[config.mk]
export PLATFORM = asap7
export DESIGN_NAME = cache_ram_responder
export DESIGN_NICKNAME = d
export VERILOG_FILES = /design/src/rtl/cache_ram_responder_pkg.sv /design/src/rtl/cache_ram_responder_ram_array.sv /design/src/rtl/cache_ram_responder.sv
export SDC_FILE = /design/constraint.sdc
export NUM_CORES = 2
export LEC_CHECK = 0
export ABC_AREA = 1
export BUFFER_PORTS_ARGS = -buffer_cell BUFx2_ASAP7_75t_R
export CAP_MARGIN = 30
export CORE_ASPECT_RATIO = 1.4
export CORE_MARGIN = 0.5
export CORE_UTILIZATION = 30
export CORNER = BC
export CTS_CLUSTER_DIAMETER = 5
export DETAILED_ROUTE_END_ITERATION = 10
export PLACE_DENSITY = 0.5
export SETUP_SLACK_MARGIN = 10.0
export SYNTH_ARGS = -nofsm -noshare
export SYNTH_HDL_FRONTEND = slang
export SYNTH_SLANG_ARGS = --single-unit
[constraint.sdc]
# times in ps, capacitances in fF
create_clock -name clk -period 330 [get_ports clk]
set_clock_uncertainty 10 [all_clocks]
set_input_delay 49.5 -clock clk [delete_from_list [all_inputs] [get_ports clk]]
set_output_delay 49.5 -clock clk [all_outputs]
set_load 10 [all_outputs]
[src/rtl/cache_ram_responder_pkg.sv]
`default_nettype none
// ============================================================================
// Module      : cache_ram_responder_pkg
// Description : Shared memory-interface definitions for the cache and its RAM
//               responder. Holds the default word and address widths, the
//               responder FSM state encoding and the latency counter helpers.
// Revision    : 1.0 - initial release
// ============================================================================
package cache_ram_responder_pkg;

  // Default geometry of the backing RAM, also used by the cache side.
  localparam int RAM_WIDTH_DEF  = 8;
  localparam int ADDR_WIDTH_DEF = 8;

  // Default request-to-ack latency and the supported latency range.
  localparam int LATENCY_DEF = 2;
  localparam int LATENCY_MIN = 1;
  localparam int LATENCY_MAX = 15;

  // The latency counter only ever holds latency-1, so 4 bits cover 0..14.
  localparam int LAT_CNT_W = 4;
  typedef logic [LAT_CNT_W-1:0] lat_cnt_t;

  localparam lat_cnt_t LAT_CNT_ZERO = lat_cnt_t'(0);
  localparam lat_cnt_t LAT_CNT_ONE  = lat_cnt_t'(1);

  // Responder FSM state encoding. Kept as plain vector constants so that
  // older cache models that compare raw state codes keep working.
  localparam logic [1:0] ST_IDLE = 2'd0;
  localparam logic [1:0] ST_WAIT = 2'd1;
  localparam logic [1:0] ST_ACK  = 2'd2;

  // Operation select values on readWrite.
  localparam logic OP_READ  = 1'b0;
  localparam logic OP_WRITE = 1'b1;

  // Value loaded into the latency counter at capture. Out-of-range latency
  // settings are pinned to the nearest legal value so the counter can never
  // be loaded with something it cannot count down from.
  function automatic lat_cnt_t lat_load(input int lat);
    int lat_c;
    lat_c = lat;
    if (lat_c < LATENCY_MIN) begin
      lat_c = LATENCY_MIN;
    end
    if (lat_c > LATENCY_MAX) begin
      lat_c = LATENCY_MAX;
    end
    return lat_cnt_t'(lat_c - 1);
  endfunction

endpackage : cache_ram_responder_pkg
`default_nettype wire

[src/rtl/cache_ram_responder_ram_array.sv]
`default_nettype none
// ============================================================================
// Module      : ram_array
// Description : Single-port storage array, 2**addrWidth words of ramWidth
//               bits. Synchronous write, registered read. Only the read-data
//               register is cleared by clr; the array itself is never
//               initialised, so its power-up contents are undefined.
// Revision    : 1.0 - initial release
// ============================================================================
module ram_array
  import cache_ram_responder_pkg::*;
#(
  parameter int ramWidth  = RAM_WIDTH_DEF,
  parameter int addrWidth = ADDR_WIDTH_DEF
) (
  input  logic                 clk,
  input  logic                 clr,
  input  logic                 we_i,
  input  logic                 re_i,
  input  logic [addrWidth-1:0] addr_i,
  input  logic [ramWidth-1:0]  wdata_i,
  output logic [ramWidth-1:0]  rdata_o
);

  localparam int DEPTH = 2 ** addrWidth;

  logic [ramWidth-1:0] mem_q [0:DEPTH-1];
  logic [ramWidth-1:0] rdata_q;

  // Array write: no reset term, so clr never disturbs stored contents.
  always_ff @(posedge clk) begin
    if (we_i) begin
      mem_q[addr_i] <= wdata_i;
    end
  end

  // Registered read port: holds its value until the next read or clr.
  always_ff @(posedge clk) begin
    if (clr) begin
      rdata_q <= '0;
    end else if (re_i) begin
      rdata_q <= mem_q[addr_i];
    end
  end

  assign rdata_o = rdata_q;

endmodule : ram_array
`default_nettype wire

[src/rtl/cache_ram_responder.sv]
`default_nettype none
// ============================================================================
// Module      : cache_ram_responder
// Description : RAM responder for the cache miss/write-back path. Captures a
//               request on a four-phase syn/ack handshake, waits a fixed
//               number of cycles, performs one access on the ram_array and
//               holds ack until the cache withdraws syn.
// Revision    : 1.0 - initial release
// ============================================================================
module cache_ram_responder
  import cache_ram_responder_pkg::*;
#(
  parameter int ramWidth  = RAM_WIDTH_DEF,
  parameter int addrWidth = ADDR_WIDTH_DEF,
  parameter int latency   = LATENCY_DEF
) (
  input  logic                 clk,
  input  logic                 clr,
  input  logic                 syn,
  input  logic                 readWrite,
  input  logic [addrWidth-1:0] addr,
  input  logic [ramWidth-1:0]  dataIn,
  output logic                 ack,
  output logic [ramWidth-1:0]  dataOut,
  output logic                 busy
);

  localparam lat_cnt_t LAT_LOAD = lat_load(latency);

  logic [1:0]           state_q, state_d;
  lat_cnt_t             cnt_q, cnt_d;
  logic [addrWidth-1:0] addr_q, addr_d;
  logic [ramWidth-1:0]  data_q, data_d;
  logic                 rw_q, rw_d;
  logic                 access;
  logic                 ram_we;
  logic                 ram_re;

  // Next-state logic: capture in IDLE, count down in WAIT, hold in ACK.
  always_comb begin
    state_d = state_q;
    cnt_d   = cnt_q;
    addr_d  = addr_q;
    data_d  = data_q;
    rw_d    = rw_q;
    access  = 1'b0;
    case (state_q)
      ST_IDLE: begin
        if (syn) begin
          addr_d  = addr;
          data_d  = dataIn;
          rw_d    = readWrite;
          cnt_d   = LAT_LOAD;
          state_d = ST_WAIT;
        end
      end
      ST_WAIT: begin
        if (!syn) begin
          // Cache withdrew the request early: drop it without an access.
          state_d = ST_IDLE;
        end else if (cnt_q == LAT_CNT_ZERO) begin
          access  = 1'b1;
          state_d = ST_ACK;
        end else begin
          cnt_d = cnt_q - LAT_CNT_ONE;
        end
      end
      ST_ACK: begin
        // Leaving ACK goes through IDLE, so a held syn cannot re-capture
        // on the same edge that drops ack.
        if (!syn) begin
          state_d = ST_IDLE;
        end
      end
      default: begin
        state_d = ST_IDLE;
      end
    endcase
  end

  // State, counter and request latches; clr overrides everything.
  always_ff @(posedge clk) begin
    if (clr) begin
      state_q <= ST_IDLE;
      cnt_q   <= LAT_CNT_ZERO;
      addr_q  <= '0;
      data_q  <= '0;
      rw_q    <= OP_READ;
    end else begin
      state_q <= state_d;
      cnt_q   <= cnt_d;
      addr_q  <= addr_d;
      data_q  <= data_d;
      rw_q    <= rw_d;
    end
  end

  // The access is qualified by clr so a reset edge can never commit a write.
  assign ram_we = access & (rw_q == OP_WRITE) & ~clr;
  assign ram_re = access & (rw_q == OP_READ)  & ~clr;

  ram_array #(
    .ramWidth  (ramWidth),
    .addrWidth (addrWidth)
  ) u_ram_array (
    .clk     (clk),
    .clr     (clr),
    .we_i    (ram_we),
    .re_i    (ram_re),
    .addr_i  (addr_q),
    .wdata_i (data_q),
    .rdata_o (dataOut)
  );

  assign ack  = (state_q == ST_ACK);
  assign busy = (state_q != ST_IDLE);

endmodule : cache_ram_responder
`default_nettype wire
After elaboration in Yosys (flattened, before gate mapping) --
Memories as Yosys holds them, arrays and structs flattened. A register that Yosys moved wholly into a read port is not among the register bits. Index checks and enable logic that the tools add are counted.
Storage, ports and cells: bits in registers 23, bits in latches 0, RAM bits 2048, memory bits (read-only) 0, input bits 20, output and inout bits 10, word-level logic and storage cells 41, memories kept 1
Memory list:
- u_ram_array.mem_q | depth 256, bits a word 8, rd ports 1, clocked after Yosys merged registers in 1, write ports 1, line cache_ram_responder_ram_array.sv:27 | logic [ramWidth-1:0] mem_q [0:DEPTH-1];
Operators by class: add/subtract/negate cells 1, $mul 0, divide/modulo/power cells 0, order comparisons 0, equality and inequality tests 7, shift-type cells 0, muxes and demuxes 14, bitwise gates (word level) 6, reductions and logical operators 7
Operator list (count):
- two-way mux 4 bit | 3
- two-way mux 2 bit | 4
- inequality test 2 bit (second input constant) | 4
- case mux 4 bit (2 select lines) | 1
- case mux 2 bit (3 select lines) | 1
- two-way mux 1 bit | 5
- AND 1 bit | 4
- logical NOT 4 bit | 1
- AND reduction 4 bit | 1
- nonzero test 2 bit | 2
- subtractor 4 x 1 -> 4 bit (second input constant) | 1
- inequality test 3 bit (second input constant) | 1
- AND reduction 3 bit | 1
- == test 2 x 1 -> 1 bit (second input constant) | 1
- == test 2 bit (second input constant) | 1
- logical NOT 2 bit | 1
- inverter 1 bit | 2
- AND reduction 2 bit | 1

Longest topological paths before layout --
word-level depth 8, gate-level depth with buffers 13, mapped depth without buffers 10

By module --
Synthesis repeated with hierarchy kept, for this count alone.
Unflattened totals: cell total of the unflattened synthesis 11556, area total of the unflattened synthesis 1440.096 sq um
Modules (own cells, without submodules):
- ram_array | instances 1, cells an instance 11425, area an instance 1422.979 sq um, seq. area each 599.530 sq um
- cache_ram_responder | instances 1, cells an instance 131, area an instance 17.117 sq um, seq. area each 6.707 sq um

Worst setup path before layout --
No wires, ideal clock.
path kind flip-flop to flip-flop, start point register state_q[0], end point memory u_ram_array.mem_q[125][5] (netlist name), setup time 15.0 ps, arrival 259.8 ps, required time 305.0 ps, setup slack 45.2 ps, stages on the path, launching flop included 13, path buffers 4, period minus slack after synthesis 284.8 ps, path through DFFHQNx1 -> INVx3 -> AND3x4 -> AND3x4 -> AND3x4 -> BUFx12f -> BUFx12f -> NAND2x2 -> BUFx12f -> NOR2x2 -> BUFx6f -> NOR2x1 -> AO21x2
On the way: longest elaborated chain between the ends 6
RTL lines:
- from (decl) | line cache_ram_responder.sv:30 | logic [1:0] state_q, state_d;
- from (signal assigned) | line cache_ram_responder.sv:90 | state_q <= state_d;
- == test 2 x 1 -> 1 bit | line cache_ram_responder.sv:47 | case (state_q)
- two-way mux 1 bit | line cache_ram_responder.sv:47
- AND 1 bit (2 in series) | line cache_ram_responder.sv:99 | assign ram_we = access & (rw_q == OP_WRITE) & ~clr;
- two-way mux 1 bit | line cache_ram_responder_ram_array.sv:32 | if (we_i) begin
- two-way mux 1 bit (not written as such) | line cache_ram_responder_ram_array.sv:33 | mem_q[addr_i] <= wdata_i;
- to (decl) | line cache_ram_responder_ram_array.sv:27
Every way passes these cells.

==> impl_metrics.yaml <==
sta:
  grt_setup_unrepaired: "yes"
  layout_setup_ws_ps: -18.5
  max_freq_ghz: 2.87
  tightestPinTransition_ps: 238
  tns_ps: -101
  fin_hold_ws_ps: 34.7
  setup_violations: 8
  min_period_ps: 349
  hold_viol: 0
  slew_violations: 0
  max_slew_margin_pct: 25.6
  fin_crit_sh_pct: 106
run_status:
  status: "finished with violations"
  violations: "negative setup slack"
worst_setup_path:
  cp.arrival_ps: 432
  path_class: "flop to flop"
  endpoint: "u_ram_array.rdata_o[1]"
  critPathLaunch: "addr_q[0]"
  endpoint_kind: "flop"
  rrSetupSlack_ps: -19
  startpoint_type: "flop"
  worstPathMaxFanout: 37
  r2r_cells: 12
  worstPathRequired_ps: 413
  r2r_end: "u_ram_array.rdata_o[1]"
  timing.rr.start: "addr_q[0]"
routing:
  wl_per_cell_um: 3.23
  vias: 100000
  drt-total-wl_um: 42100
  drcViolationCount: 0
  routed_via_density: 7.70
  drt_iter0_drc: 1502
  ant_nets: 0
  firstDrtPassIters: 4
cells_and_area:
  antenna-diode-count: 0
  syn_to_final_growth_pct: 14.3
  nets: 11900
  nFillCells: 21800
  drive_above_1_share_pct: 16.1
pwr:
  power.switching_mw: 7.65
  intPower_mw: 22.3
  p_sw_share_pct: 25.5
  seq_power_share_pct: 32.0
  p_clk_share_pct: 55.6
  p_total_mw: 30.0
  vdd_drop_max_uv: 8990
  power_density_nw_per_um2: 17700
  leakage_nw: 1130
  comb_power_share_pct: 12.4
synth:
  synthTopCellsByCount: "NOR2x1, DFFHQNx1, AO21x1"
  ys_seq_area_share_pct: 40.8
  synth_most_common_cell: "NOR2x1"
  syn_nets: 11600
  netlist_area_um2: 1480
  syn-instance-count: 11600
  syn_area_per_cell_um2: 0.128
  synth_largest_area_cell: "DFFHQNx1"
  synth_seq_cells: 2079
  async_reset_ff_share_pct: 0
  synth_flop_cell: "DFFHQNx1"
  synth_top_cell_area_share_pct: 40.8
  synthTopCellsByArea: "DFFHQNx1, NOR2x1, AO21x1, OAI21x1, AOI21x1"
  synth_warnings: 1
  ys_types: 30
place:
  dp_slack_ps: -37.0
  port_buffers: 29
  gp_congestion: 0.575
  dp_hpwl_um: 28200
floorplanning:
  die_w_um: 60.5
  rows: 308
  dieArea_um2: 5090
  start_util_pct: 30.1
  fp.dieH_um: 84.2
  core_area_um2: 4940
  ios: 30
grt:
  grt_pass1_wl_um: 58800
  grt_use_m3_pct: 21.8
  track_usage_pct: 9.55
  grt_pass1_vias: 88100
  grt_max_degree: 95
  gr-total-overflow: 0
  m4_usage_pct: 1.33
  grt_use_m2_pct: 21.2
  busiest_layer: "M3"
clock_network:
  cts_tree: "built"
  htreeDepth: 4
  cts.sinks: 2079
  path_clk_slew_ps: 11
  clock_path_buffers: 4
  numCtsBuffers: 241
  clock_latency_ps: 113
  cts_root_buf: "BUFx16f"
min_path:
  hold_path_class: "primary input to flop"
  holdPathStages: 9
flow_run:
  cap_violations: 0
-- through the flow --
stage | instance area, um2 | utilization (%) | std cells
after CTS | 1670 | 33.9 | 12900
after floorplan | 1480 | - | 11600
after detailed placement | 1500 | 30.4 | 12200
final | 1700 | 34.4 | 13000
after global placement | 1500 | 30.4 | 12200
after global routing | 1700 | 34.4 | 13000
-- cell type report --
class                           count  area, um2  area share [%]
Inverter                          762       34.2            2.01
Timing Repair Buffer              957        110            6.50
Clock buffer                      316        122            7.21
Multi-Input combinational cell   7858        772            45.5
Sequential cell                  2079        606            35.7
Timing Repair inverter              3      0.408          0.0241
Clock inverter                    126       24.8            1.46
Tap cell                          926       27.0            1.59
-- cells in the final DEF, fill, tap and decap left out, types with 28 or more instances in the layout --
cell	Yosys	final
INVx1	754	742
BUFx6f	106	260
OA21x2	34	34
NOR2x2	214	240
OAI21x1	750	750
INVx3	4	32
INVx6	0	30
AO21x1	1879	1879
BUFx3	50	423
AO21x2	180	180
NOR2x1	3657	3633
AOI21x1	681	681
BUFx4f	8	49
BUFx2	687	180
BUFx24	0	254
AOI22x1	359	359
NAND2x1	45	28
DFFHQNx1	2079	2073
BUFx12f	11	48
NAND2x2	26	43
-- sequential cells by signal, indices dropped and copies added, names as in the netlist --
name,flops
rw_q,1
state_q,2
u_ram_array.mem_q,2048
addr_q,8
cnt_q,4
u_ram_array.rdata_o,8
data_q,8
-- power by group through the flow --
| stage | clock network, mW | registers [mW] | logic [mW] |
|---|---|---|---|
| 3_3_place_gp | 0 | 9.92 | 3.49 |
| 3_5_place_dp | 0 | 9.92 | 3.49 |
| 2_1_floorplan | 0 | 9.90 | 2.63 |
| 5_1_grt | 17.1 | 9.59 | 3.86 |
| 6_report | 16.6 | 9.60 | 3.72 |
| 4_1_cts | 16.8 | 9.60 | 3.62 |
-- cells by family after synthesis --
| kind of cell | Yosys count | synth area share (%) |
|---|---|---|
| AO/OA/AOI/OAI | 3885 | 27.3 |
| buffers and inverters | 1653 | 7.43 |
| flip-flops | 2079 | 40.8 |
| AND/OR/NAND/NOR | 3971 | 24.4 |
-- critical path, cell delays in order (launching register included) --
cell and delay [ps]:
DFFHQNx3 53, BUFx6f 21, BUFx6f 16, BUFx10 36, NOR2x1 20, OAI21x1 9, AOI21x1 11, NOR2x1 12
AOI21x1 11, NOR2x1 19, AOI21x1 21, NOR3x2 24, AOI21x1 13
-- worst min path at each step --
stage / startpoint / end
after global routing: dataIn[6] / data_q[6]
after floorplan: u_ram_array.rdata_o[0] / u_ram_array.rdata_o[0]
after CTS: dataIn[6] / data_q[6]
after global placement: u_ram_array.mem_q[152][6] / u_ram_array.mem_q[152][6]
after detailed placement: u_ram_array.mem_q[152][6] / u_ram_array.mem_q[152][6]
final: readWrite / rw_q
-- timing repair --
item	CTS	global route
endpoints found under the hold margin	31	0
setup endpoints to repair	451	1032
gates cloned	7	27
resized for setup	102	142
hold buffers	139	0
setup buffers	71	128
pin swaps	79	113
-- metal layers --
layer  up-vias  wire, um  share of wire [%]
M7           -         5              0.012
M6           2         0                  0
M5           5       914                2.2
M4         494      2520                6.0
M3        4188     22700                 54
M2       57400     16000                 38
M1       38200         -                  -
(Power assumes the default switching activity.)
